[src/rtl/avalon_regbank_pkg.sv]
// Shared address offsets, default ID and byte-lane mask helper for avalon_register_bank.
package avalon_regbank_pkg;

  localparam int ADDR_ID         = 0;
  localparam int ADDR_COMMIT_OFS = 1;
  localparam int ADDR_STATUS_OFS = 2;
  localparam int ADDR_IRQ_OFS    = 3;
  localparam int ADDR_MASK_OFS   = 4;

  localparam logic [31:0] DEFAULT_ID_VALUE = 32'hA9E0_0001;

  function automatic logic [7:0] lane_mask(input logic en);
    lane_mask = en ? 8'hFF : 8'h00;
  endfunction

endpackage

[src/rtl/regbank_cell.sv]
// One shadow/active register pair: byte-masked shadow write with a write pulse,
// and an atomic shadow-to-active load on commit.
module regbank_cell #(
  parameter int                DATA_W      = 32,
  parameter logic [DATA_W-1:0] RESET_VALUE = '0
) (
  input  logic              clk,
  input  logic              rst,
  input  logic              wr_en,
  input  logic [DATA_W-1:0] wr_mask,
  input  logic [DATA_W-1:0] wr_data,
  input  logic              commit,
  output logic [DATA_W-1:0] shadow,
  output logic [DATA_W-1:0] active,
  output logic              wr_pulse
);

  // shadow update, commit load and write strobe
  always_ff @(posedge clk or posedge rst) begin
    if (rst) begin
      shadow   <= RESET_VALUE;
      active   <= RESET_VALUE;
      wr_pulse <= 1'b0;
    end else begin
      wr_pulse <= wr_en;
      if (wr_en) begin
        shadow <= (shadow & ~wr_mask) | (wr_data & wr_mask);
      end
      if (commit) begin
        active <= shadow;
      end
    end
  end

endmodule

[src/rtl/avalon_register_bank.sv]
// Avalon-MM register bank with shadowed control registers and atomic commit.
// Define STATUS_IRQ_EN to add status change flags, an IRQ mask register and irq.
module avalon_register_bank
  import avalon_regbank_pkg::*;
#(
  parameter int                NUM_REGS    = 4,
  parameter int                DATA_W      = 32,
  parameter int                ADDR_W      = 8,
  parameter logic [DATA_W-1:0] ID_VALUE    = DATA_W'(DEFAULT_ID_VALUE),
  parameter logic [DATA_W-1:0] RESET_VALUE = '0
) (
  input  logic                       clk,
  input  logic                       rst,
  input  logic                       chipselect,
  input  logic                       read,
  input  logic                       write,
  input  logic [ADDR_W-1:0]          address,
  input  logic [DATA_W/8-1:0]        byteenable,
  input  logic [DATA_W-1:0]          writedata,
  output logic [DATA_W-1:0]          readdata,
  output logic                       readdatavalid,
  output logic [NUM_REGS*DATA_W-1:0] q,
  output logic [NUM_REGS-1:0]        wr_pulse,
  output logic                       commit_pulse,
  input  logic [DATA_W-1:0]          status_in,
  output logic                       irq
);

  localparam int NB = DATA_W / 8;
  localparam logic [ADDR_W-1:0] A_ID     = ADDR_W'(ADDR_ID);
  localparam logic [ADDR_W-1:0] A_COMMIT = ADDR_W'(NUM_REGS + ADDR_COMMIT_OFS);
  localparam logic [ADDR_W-1:0] A_STATUS = ADDR_W'(NUM_REGS + ADDR_STATUS_OFS);
`ifdef STATUS_IRQ_EN
  localparam logic [ADDR_W-1:0] A_IRQ    = ADDR_W'(NUM_REGS + ADDR_IRQ_OFS);
  localparam logic [ADDR_W-1:0] A_MASK   = ADDR_W'(NUM_REGS + ADDR_MASK_OFS);
`endif

  logic                wr_acc_s;
  logic                rd_acc_s;
  logic                commit_s;
  logic                shadow_wr_s;
  logic [DATA_W-1:0]   wr_mask_s;
  logic [NUM_REGS-1:0] shadow_sel_s;
  logic [DATA_W-1:0]   shadow_s [NUM_REGS];
  logic [DATA_W-1:0]   shadow_rd_s;
  logic [DATA_W-1:0]   rd_data_s;
  logic                pending_r;

  // A simultaneous read+write is treated as a write only.
  assign wr_acc_s    = chipselect & write;
  assign rd_acc_s    = chipselect & read & ~write;
  assign commit_s    = wr_acc_s & (address == A_COMMIT) & writedata[0];
  assign shadow_wr_s = wr_acc_s & (|shadow_sel_s);

  for (genvar b = 0; b < NB; b++) begin : g_lane
    assign wr_mask_s[b*8 +: 8] = lane_mask(byteenable[b]);
  end

  for (genvar k = 0; k < NUM_REGS; k++) begin : g_cell
    assign shadow_sel_s[k] = (address == ADDR_W'(k + 1));

    regbank_cell #(
      .DATA_W      (DATA_W),
      .RESET_VALUE (RESET_VALUE)
    ) u_cell (
      .clk      (clk),
      .rst      (rst),
      .wr_en    (wr_acc_s & shadow_sel_s[k]),
      .wr_mask  (wr_mask_s),
      .wr_data  (writedata),
      .commit   (commit_s),
      .shadow   (shadow_s[k]),
      .active   (q[k*DATA_W +: DATA_W]),
      .wr_pulse (wr_pulse[k])
    );
  end

  // pending tracks shadow writes not yet committed; commit strobe
  always_ff @(posedge clk or posedge rst) begin
    if (rst) begin
      pending_r    <= 1'b0;
      commit_pulse <= 1'b0;
    end else begin
      commit_pulse <= commit_s;
      if (commit_s) begin
        pending_r <= 1'b0;
      end else if (shadow_wr_s) begin
        pending_r <= 1'b1;
      end
    end
  end

`ifdef STATUS_IRQ_EN
  logic [DATA_W-1:0] status_prev_r;
  logic [DATA_W-1:0] flags_r;
  logic [DATA_W-1:0] mask_r;
  logic [DATA_W-1:0] clr_s;
  logic              irq_r;

  assign clr_s = (wr_acc_s && (address == A_IRQ)) ? (writedata & wr_mask_s) : '0;

  // change detection: a new change in the same cycle overrides a W1C clear
  always_ff @(posedge clk or posedge rst) begin
    if (rst) begin
      status_prev_r <= '0;
      flags_r       <= '0;
      mask_r        <= '0;
      irq_r         <= 1'b0;
    end else begin
      status_prev_r <= status_in;
      flags_r       <= (flags_r & ~clr_s) | (status_in ^ status_prev_r);
      if (wr_acc_s && (address == A_MASK)) begin
        mask_r <= (mask_r & ~wr_mask_s) | (writedata & wr_mask_s);
      end
      irq_r <= |(flags_r & mask_r);
    end
  end

  assign irq = irq_r;
`else
  assign irq = 1'b0;
`endif

  // read data mux; shadows are OR-combined by one-hot select
  always_comb begin
    shadow_rd_s = '0;
    for (int k = 0; k < NUM_REGS; k++) begin
      shadow_rd_s = shadow_rd_s | (shadow_sel_s[k] ? shadow_s[k] : '0);
    end
    case (address)
      A_ID:     rd_data_s = ID_VALUE;
      A_COMMIT: rd_data_s = {{(DATA_W-1){1'b0}}, pending_r};
      A_STATUS: rd_data_s = status_in;
`ifdef STATUS_IRQ_EN
      A_IRQ:    rd_data_s = flags_r;
      A_MASK:   rd_data_s = mask_r;
`endif
      default:  rd_data_s = shadow_rd_s;
    endcase
  end

  // single-cycle read pipeline; readdata holds between reads
  always_ff @(posedge clk or posedge rst) begin
    if (rst) begin
      readdata      <= '0;
      readdatavalid <= 1'b0;
    end else begin
      readdatavalid <= rd_acc_s;
      if (rd_acc_s) begin
        readdata <= rd_data_s;
      end
    end
  end

endmodule

[config.mk]
export PLATFORM = ihp-sg13g2
export DESIGN_NAME = avalon_register_bank
export DESIGN_NICKNAME = d
export VERILOG_FILES = /design/src/rtl/avalon_regbank_pkg.sv /design/src/rtl/regbank_cell.sv /design/src/rtl/avalon_register_bank.sv
export SDC_FILE = /design/constraint.sdc
export NUM_CORES = 1
export LEC_CHECK = 0
export ABC_CLOCK_PERIOD_IN_PS = 16400
export BUFFER_PORTS_ARGS = -buffer_cell sg13g2_buf_2
export CAP_MARGIN = 20
export CORE_MARGIN = 24
export CORE_UTILIZATION = 45
export DETAILED_ROUTE_END_ITERATION = 7
export PLACE_DENSITY = 0.75
export RECOVER_POWER = 25
export REMOVE_ABC_BUFFERS = 1
export SETUP_SLACK_MARGIN = 0.02
export SKIP_CTS_REPAIR_TIMING = 1
export SLEW_MARGIN = 20
export SYNTH_ARGS = -nofsm -noshare
export SYNTH_HDL_FRONTEND = slang
export SYNTH_SLANG_ARGS = --single-unit
[constraint.sdc]
create_clock -name clk -period 16.4 [get_ports clk]
set_clock_uncertainty 0.1 [all_clocks]
set_input_delay 0 -clock clk [delete_from_list [all_inputs] [get_ports clk]]
set_output_delay 0 -clock clk [all_outputs]
set_load 0.05 [all_outputs]
# --- After elaboration in Yosys (flattened, before gate mapping) ---
# Index checks and enable logic that the tools add are counted.
# W data, S select, Z words.
totals:
  rom_bits: 0
  reg_bits: 295
  ramBits: 0
  n_memories: 0
  out_inout_bits: 167
  word_cells: 60
  latch_bits: 0
classes:
  shifts: 0
  muxes: 11
  order_cmp: 0
  multipliers: 0
  reduce_logical: 3
  div_mod_pow: 0
  n_addsub: 0
  bitwise: 24
  eq_ne: 6
ops:
  columns: ["cell", "n"]
  rows:
  - ["$or A32 B32 Y32", 7]
  - ["$and A32 B32 Y32", 5]
  - ["$mux W32", 4]
  - ["$pmux W32 S3", 1]
  - ["$mux W8", 4]
  - ["$not A32 Y32", 1]
  - ["$eq A8 B3 Y1 const B", 3]
  - ["$eq A8 B2 Y1 const B", 2]
  - ["$and A1 B1 Y1", 10]
  - ["$eq A8 B1 Y1 const B", 1]
  - ["$logic_not A8 Y1", 1]
  - ["$reduce_or A4 Y1", 1]
  - ["$mux W1", 2]
  - ["$reduce_bool A2 Y1", 1]
  - ["$not A1 Y1", 1]

# --- Logic depth before layout (Yosys ltp) ---
# Gate-level depths: netlist of the first run.
logic_depth:
  ltp_word: 6
  ltp_mapped: 8
  ltp_nobuf: 5

# --- Cells and area by module ---
# A second synthesis of the first run with hierarchy kept.
unflattened:
  cells_unflattened: 1020
  hier_area_um2: 25045.6
modules_own_cells:
  columns: ["mod", "area_per_inst_um2", "seq_area_each_um2", "cells_each", "n_inst"]
  rows:
  - ["regbank_cell", 4967.8, 3184.3, 170, 4]
  - ["avalon_register_bank", 5174.3, 1714.6, 340, 1]

# --- Worst setup path after synthesis of the first run ---
# OpenSTA, ideal clock, no wires.
synth_timing:
  path_kind: "input to register"
  startpoint: "in address[7]"
  endpoint: "reg g_cell[0].u_cell.active[0]"
  path_stages: 7
  arrival_ns: 0.902
  n_path_buf: 3
  setup_slack_ns: 15.277
  path_cell_list: "or4_1 > nor3_2 > nand4_1 > buf_2 > buf_8 > buf_8 > mux2_1"
synth_between:
  elab_chain_cells: 3
synth_rtl:
  columns: ["item", "line", "rtl"]
  rows:
  - ["from (decl)", "avalon_register_bank.sv:17", "input logic [ADDR_W-1:0] address,"]
  - ["$eq A8 B3 Y1", "avalon_register_bank.sv:52", "assign commit_s = wr_acc_s & (address == A_COMMIT) & writedata[0];"]
  - ["$and A1 B1 Y1 (2 in series)", "avalon_register_bank.sv:52", null]
  - ["to (signal assigned)", "regbank_cell.sv:30", "active <= shadow;"]
  - ["to (decl)", "regbank_cell.sv:14", "output logic [DATA_W-1:0] active,"]
# No other way between the ends.
# A chain may end at the register's enable or synchronous reset.

# --- Final worst setup path of the first run ---
layout_timing:
  startpoint: "in chipselect"
  endpoint: "reg g_cell[3].u_cell.active[19]"
layout_between:
  elab_chain_cells: 3
layout_rtl:
  columns: ["item", "line", "rtl"]
  rows:
  - ["from (decl)", "avalon_register_bank.sv:14", "input logic chipselect,"]
  - ["$and A1 B1 Y1", "avalon_register_bank.sv:50", "assign wr_acc_s = chipselect & write;"]
  - ["$and A1 B1 Y1 (2 in series)", "avalon_register_bank.sv:52", null]
  - ["to (signal assigned)", "regbank_cell.sv:30", null]
  - ["to (decl)", "regbank_cell.sv:14", null]
# No other way between the ends.

==> results by group, run 1 <==
Finish
  • Area of the multi-input gates: 7710 um^2
  • Register area: 14500 um^2
  • Leading cell type in the layout, fill and taps excluded: mux2_1
  • Share of post-route cells with drive strength above 1: 0.102
  • Antenna cell count: 0
  • Nets@finish: 1369
  • Area grow syn2layout: 20.7%
  • Fillers: 2591
  • Most frequent cells in the layout: mux2_1 (296), dfrbpq_1 (295), buf_1 (284), buf_2 (79), dlygate4sd3_1 (53)

Worst hold path
  • Beginning of the worst hold path: status_in[15]
  • Hold Path Sink: readdata[15]
  • Hold crit path type: in2reg
  • Min-Delay Path Depth: 4

STA
  • Pins over their fanout limit: 0
  • Max Clock Freq: 427 MHz
  • Final Max Tran Viols: 0
  • Final Hold Vio Count: 0
  • Final Setup Violations: 0
  • Slew Limit Headroom: 0.629
  • Post-route setup TNS: 0 ns
  • Unrepaired setup endpoints after global routing: false
  • Worst slew pin tran: 0.931 ns
  • Final Cycle Share: 0.143
  • Final period demand of the worst path: 2.34 ns

Synth
  • Post-Synthesis Cell Area: 23100 um^2
  • Mapped Avg Cell Area: 25.7 um^2
  • Compound-Gate Fraction of Synth Area: 0.0490
  • Sequential element share of the synthesized area: 0.625
  • Largest family of logic cells by synthesized area: multiplexers
  • Simple-Gate Fraction of Synth Area: 0.0518
  • Post-synthesis cell type count: 30
  • Synthesized instance count: 899
  • Post-synthesis mux area share: 0.232
  • Post-synthesis xor/xnor area fraction: 0.000628
  • Synth Register Bits: 295
  • Synth warnings: 1

CTS
  • # H-tree levels: 3
  • Clock buffer count from CTS: 46
  • CTS max path bufs: 3
  • Worst skew pair latency: 0.30 ns
  • CTS sink count: 295
  • Root buf cell: buf_8
  • CTS clock-pin slew for the worst setup and hold paths: 0.03 ns
  • TritonCTS clock tree: built

Route
  • Drt total wl: 52900 um
  • Detail Route Antenna Nets: 0
  • Drt drc: 0
  • Via density: 6.53
  • Starting DRT DRC Count: 408
  • WL/cell: 41.0 um
  • Detailed Routing Iterations Pass 1: 4
  • Vias: 8429

Critical path
  • Worst Setup End Kind: register
  • Reg2reg start: g_cell[1].u_cell.shadow[23]
  • Worst Path Arrival: 2.43 ns
  • Crit-path max cell delay: 0.42 ns
  • Worst r2r dst: readdata[23]
  • Most common cell on crit path: buf_1
  • Crit path max-delay cell type: nand4_1
  • Worst R2R Path Depth: 5
  • CP top delay family: buffers and inverters
  • WS Path Type: in2reg
  • CP Buf/Inv Count: 7
  • Worst Path Max Fanout: 8
  • Critical path startpoint category: input port
  • R2r setup slk: 15.17 ns
  • Req. time, crit path: 16.48 ns
  • Worst-path cell chain: dlygate4sd3_1 -> buf_1 -> nand2_1 -> nor3_2 -> nand4_1 -> buf_1 -> buf_1 -> buf_1 -> buf_1 -> buf_1 -> mux2_1

Floorplan
  • FP Rows: 59
  • DIE HEIGHT: 275 um
  • # IOs: 248
  • CORE AREA: 50500 um^2
  • Starting Density: 0.458
  • Die width: 275 um
  • # Taps: 0
  • Die ar.: 75400 um^2

GRT
  • Metal3 Track Usage GR: 0.145
  • Number of global-route vias before repair: 8915
  • First-pass GRT wire length: 75200 um
  • Top Usage Layer GRT: Metal2
  • Largest net degree at the start of global routing: 9
  • Antenna violations before repair: 0
  • Total gr overflow: 0
  • GRT Overall Usage: 0.0886
  • Metal4 usage: 0.00113
  • GR Layer Usage Metal2: 0.216

Pwr
  • Design Power: 1.64 mW
  • Max VDD drop: 697 uV
  • Leak: 1610 nW
  • Pwr dens: 58.9 nW/um^2

Placement
  • Gp weighted congestion: 0.549
  • IO Port Bufs: 246
  • DP HPWL: 40800 um

Job
  • Maxcap violations: 0

Run status
  • Outcome: complete, no violations
==> layer usage <==
metal   share of wire  routed length [um]
Metal3           0.45               24000
Metal2           0.52               27800
Metal4          0.021                1110
Metal5              0                   0
==> logic make-up (layout without fill, tap and decap cells) <==
family,count (synthesis),count (layout)
simple gates,122,122
compound gates,97,97
xor+xnor,1,1
mux,296,296
buf+inv,87,478
flops,295,295
other cells,1,1
==> worst max path at each step <==
stage               start                          end  slack [ns]  depth (start not counted)
2_1_floorplan  address[7]   g_cell[0].u_cell.active[0]        9.78                          4
3_3_place_gp   address[7]  g_cell[1].u_cell.active[19]       14.00                         10
3_5_place_dp   address[7]  g_cell[3].u_cell.active[19]       13.93                         10
4_1_cts        address[7]  g_cell[3].u_cell.active[19]       14.25                         10
5_1_grt        address[0]  g_cell[3].u_cell.active[19]       13.83                         10
6_report       chipselect  g_cell[3].u_cell.active[19]       14.06                         11
==> cell type report <==
cell class / count / share of cell area
multi-input combinational: 516 / 0.276
timing repair buffer: 416 / 0.130
tie: 1 / 0.000260
clock buffer: 49 / 0.0726
clock inverter: 1 / 0.000195
inverter: 12 / 0.00247
sequential: 295 / 0.518
==> registers in the layout, summed over array words and instances (netlist names) <==
signal	count
g_cell.u_cell.active	128
g_cell.u_cell.shadow	128
g_cell.u_cell.wr_pulse	4
readdatavalid	1
commit_pulse	1
pending_r	1
readdata	32
==> tightest hold or removal path: stages <==
cell and delay (ns):
buf_2 0.06, a221oi_1 0.11, nor3_1 0.07, or3_1 0.15
==> report_power, final <==
part	internal, mW	switching (mW)
sequential	0.982	0.00295
clock	0.393	0.207
combinational	0.0239	0.0327
total	1.40	0.243
==> through the flow <==
stage	area, um^2	hold WS [ns]	instances	utilization	setup slack, ns
after floorplan	22200	-0.0406	824	-	9.78
after global placement	25300	0.115	1187	0.501	14.00
after detailed placement	25300	0.116	1187	0.501	13.93
after CTS	27400	-0.218	1237	0.541	14.25
after global routing	27900	0.0101	1290	0.553	13.83
final	27900	0.0207	1290	0.553	14.06
==> Yosys cell counts (all sizes together) <==
master / number / area (um^2)
a21o: 17 / 216
a21oi: 23 / 209
a221oi: 32 / 464
a22oi: 9 / 97.6
and2: 7 / 63.5
and4: 3 / 43.5
buf: 75 / 880
dfrbpq: 295 / 14500
inv: 12 / 68.9
mux2: 296 / 5370
nand2: 19 / 138
nand2b: 11 / 99.8
nand3: 5 / 45.4
nand3b: 16 / 203
nand4: 19 / 207
nor2: 10 / 76.2
nor2b: 4 / 36.3
nor3: 21 / 198
nor4: 2 / 21.8
o21ai: 16 / 145
or3: 4 / 50.8
or4: 1 / 14.5
tielo: 1 / 7.26
xnor2: 1 / 14.5
(Power assumes the default switching activity.)
==> inputs of run 2 (changes only) <==
--- a/config.mk
+++ b/config.mk
@@ -5,7 +5,8 @@
 export SDC_FILE = /design/constraint.sdc
 export NUM_CORES = 1
 export LEC_CHECK = 0
-export ABC_CLOCK_PERIOD_IN_PS = 16400
+export ABC_AREA = 1
+export ABC_CLOCK_PERIOD_IN_PS = 2400
 export BUFFER_PORTS_ARGS = -buffer_cell sg13g2_buf_2
 export CAP_MARGIN = 20
 export CORE_MARGIN = 24
==> constraint.sdc (replaced) <==
create_clock -name clk -period 2.4 [get_ports clk]
set_clock_uncertainty 0.1 [all_clocks]
set_input_delay 0 -clock clk [delete_from_list [all_inputs] [get_ports clk]]
set_output_delay 0 -clock clk [all_outputs]
set_load 0.05 [all_outputs]
==> run 2 against run 1 <==
Against the previous run:
- worst setup slack got worse by 13 ns
- critical path depth decreased by 3
- first-iteration DRC count increased by 59%
- clock-buffer cell count unchanged
- sequential power increased to 7.0 times the previous value
- total power increased to 7.0 times the previous value
- utilization increased by 2.1 points
- synthesized cell count increased by 61%
- combinational power increased to 10 times the previous value
- non-clock buffer count increased by 92
- sequential cell count unchanged
- final area increased by 4.7%
- highest routed layer is now Metal5
==> results by group, run 2 <==
Run status
  • Outcome: complete, no violations

Pwr
  • Design Power: 11.5 mW (+600%)
  • Max VDD drop: 6560 uV (+840%)
  • Leak: 1530 nW (-4.7%)
  • Pwr dens: 394 nW/um^2 (+570%)

Critical path
  • WS Path Type: in2reg
  • Worst-path cell chain: dlygate4sd3_1 -> buf_2 -> nor2b_1 -> nor2b_2 -> nand3_1 -> buf_1 -> buf_1 -> o21ai_1
  • Req. time, crit path: 2.47 ns (-14.01 ns)
  • Worst R2R Path Depth: 3 (-2)
  • Most common cell on crit path: buf_1
  • CP top delay family: simple AND/OR/NAND/NOR gates
  • Worst Path Max Fanout: 8 (unchanged)
  • Worst Setup End Kind: register
  • CP Buf/Inv Count: 4 (-3)
  • Worst r2r dst: g_cell[3].u_cell.shadow[10]
  • Crit-path max cell delay: 0.41 ns (about the same)
  • Reg2reg start: g_cell[3].u_cell.shadow[10]
  • Crit path max-delay cell type: nor2b_1
  • R2r setup slk: 1.49 ns (-13.68 ns)
  • Critical path startpoint category: input port
  • Worst Path Arrival: 1.85 ns (-0.58 ns)

STA
  • Unrepaired setup endpoints after global routing: false
  • Final Hold Vio Count: 0 (unchanged)
  • Worst slew pin tran: 0.481 ns (-0.451 ns)
  • Hold Slack: 0.0248 ns (+0.00404 ns)
  • Slew Limit Headroom: 0.808 (+0.180)
  • Pins over their fanout limit: 0 (unchanged)
  • Final period demand of the worst path: 1.78 ns
  • Final Max Tran Viols: 0 (unchanged)
  • Max Clock Freq: 561 MHz
  • Final Setup Violations: 0 (unchanged)
  • Final Cycle Share: 0.742

Synth
  • Largest family of logic cells by synthesized area: simple AND/OR/NAND/NOR gates
  • Synth top area cells: dfrbpq_1 (61%), nand2_1 (11%), o21ai_1 (11%)
  • Primary FF master, synth: dfrbpq_1
  • Synthesized instance count: 1447 (+61%)
  • Commonest cells in the netlist: nand2_1 (342), dfrbpq_1 (295), o21ai_1 (273), inv_1 (168), nand3_1 (130)
  • Post-synthesis mux area share: 0 (-0.232)
  • Compound-Gate Fraction of Synth Area: 0.116 (+0.0671)
  • Most numerous cell in the Yosys netlist: nand2_1
  • Top-area cell type share of the netlist area: 0.614 (-0.0107)
  • Post-synthesis cell type count: 22 (-27%)
  • Post-Synthesis Cell Area: 23500 um^2 (+1.7%)
  • Synth Register Bits: 295 (unchanged)
  • Post-synthesis xor/xnor area fraction: 0 (-0.000628)
  • Sequential element share of the synthesized area: 0.614 (-0.0107)
  • Yosys top cell by area: dfrbpq_1
  • Synth warnings: 1 (unchanged)
  • Simple-Gate Fraction of Synth Area: 0.194 (+0.142)
  • Mapped Avg Cell Area: 16.3 um^2 (-37%)

Finish
  • Top flop regs: g_cell.u_cell.active (128), g_cell.u_cell.shadow (128), readdata (32)
  • Area grow syn2layout: 24.3%
  • Core Util, Final: 0.574 (+0.0213)
  • Fillers: 2733 (+5.5%)
  • Antenna cell count: 0 (unchanged)
  • Most frequent cells in the layout: buf_1 (343), nand2_1 (342), dfrbpq_1 (295), o21ai_1 (273), inv_1 (169)
  • Nets@finish: 1984 (+45%)
  • Finished Layout Cells: 1905 (+48%)
  • Leading cell type in the layout, fill and taps excluded: buf_1
  • Post-route cell area: 29200 um^2 (+4.7%)
  • Share of post-route cells with drive strength above 1: 0.0782 (-0.0241)

Placement
  • Gp weighted congestion: 0.544 (-0.93%)
  • Placed cell area: 26300 um^2 (+3.9%)
  • DP HPWL: 44300 um (+8.5%)
  • Inst Count DP: 1779 (+50%)
  • IO Port Bufs: 246 (unchanged)

Route
  • Drt drc: 0 (unchanged)
  • Detailed Routing Iterations Pass 1: 5 (+1)
  • Drt total wl: 56300 um (+6.4%)
  • Via density: 5.94 (-9.1%)
  • WL Metal4: 2220 um (+100%)
  • Detail Route Antenna Nets: 0 (unchanged)
  • Starting DRT DRC Count: 650 (+59%)
  • WL Metal2: 29800 um (+7.4%)
  • Metal3 wire len: 24200 um (+0.83%)
  • WL/cell: 29.6 um (-28%)
  • Vias: 11320 (+34%)

Worst hold path
  • Beginning of the worst hold path: address[7]
  • Hold crit path type: in2reg
  • Min-Delay Path Depth: 6 (+2)
  • Hold Path Sink: g_cell[3].u_cell.wr_pulse

GRT
  • Number of global-route vias before repair: 11092 (+24%)
  • Largest net degree at the start of global routing: 9 (unchanged)
  • Antenna violations before repair: 0 (unchanged)
  • First-pass GRT wire length: 82400 um (+9.6%)
  • Total gr overflow: 0 (unchanged)
  • GRT Overall Usage: 0.0928 (+0.00422)

CTS
  • CTS sink count: 295 (unchanged)
  • Worst skew pair latency: 0.30 ns (about the same)
  • CTS max path bufs: 3 (unchanged)
  • # H-tree levels: 3 (unchanged)
  • CTS clock-pin slew for the worst setup and hold paths: 0.02 ns (about the same)
  • Clock buffer count from CTS: 46 (unchanged)
  • Root buf cell: buf_8
  • TritonCTS clock tree: built

Floorplan
  • Starting Density: 0.462 (+0.00402)
  • FP Rows: 59 (unchanged)
  • # IOs: 248 (unchanged)
  • Die width: 277 um (+0.71%)
  • DIE HEIGHT: 277 um (+0.71%)
  • Die ar.: 76500 um^2 (+1.4%)
  • # Taps: 0 (unchanged)
  • CORE AREA: 51000 um^2 (+0.85%)

Job
  • Maxcap violations: 0 (unchanged)
==> run 2: changes by cell type in the layout (fill, tap and decap cells not counted), sizes merged, moves of 23 or more <==
cell	before	now
a221oi	32	0
buf	412	481
dlygate4sd3	53	76
inv	13	169
mux2	296	0
nand2	19	348
nand3	5	130
nor2	10	72
o21ai	16	273
==> run 2: how the worst max path moves through the flow <==
stage	cells past startpoint	slack, ns	startpoint	end
floorplan	4	-6.38	address[4]	g_cell[0].u_cell.active[0]
global placement	9	0.53	address[4]	g_cell[1].u_cell.shadow[3]
detailed placement	9	0.49	address[4]	g_cell[1].u_cell.shadow[5]
CTS	9	0.81	address[4]	g_cell[1].u_cell.shadow[6]
global route	8	0.43	address[0]	g_cell[1].u_cell.active[22]
finish	8	0.62	address[0]	g_cell[0].u_cell.shadow[9]
==> run 2: worst register-to-register path, stage delays in order (launching register included) <==
cell and delay (ns):
dfrbpq_1 0.20, nand2_1 0.06, o21ai_1 0.04, dlygate4sd3_1 0.38
==> run 2: power by group <==
part           switching [mW]  internal, mW
combinational           0.391         0.191
sequential             0.0493          6.80
clock                    1.40          2.69
==> run 2: metal layers <==
layer | vias up | share of wire | GRT usage
Metal1 | 5802 | - | -
Metal2 | 5229 | 0.53 | 0.233
Metal3 | 283 | 0.43 | 0.145
Metal4 | 6 | 0.039 | 0.00324
Metal5 | - | 0.00030 | 0
==> run 2: cell type report <==
cell class / instances / area (um^2) / area share
sequential: 295 / 14500 / 0.494
timing repair buffer: 508 / 4540 / 0.155
multi-input combinational: 883 / 7300 / 0.250
inverter: 168 / 914 / 0.0313
clock inverter: 1 / 5.44 / 0.000186
clock buffer: 49 / 2030 / 0.0693
tie: 1 / 7.26 / 0.000248
==> run 2: cell families (layout without fill, tap and decap cells) <==
| group | count (synthesis) | count (layout) |
|---|---|---|
| other cells | 1 | 1 |
| simple gates | 582 | 582 |
| flops | 295 | 295 |
| compound gates | 301 | 301 |
| buf+inv | 268 | 726 |
==> run 2: stage by stage <==
stage | worst slack [ns] | setup TNS [ns]
6_report | 0.619 | 0
5_1_grt | 0.428 | 0
4_1_cts | 0.812 | 0
3_5_place_dp | 0.487 | 0
3_3_place_gp | 0.531 | 0
2_1_floorplan | -6.38 | -1694.30
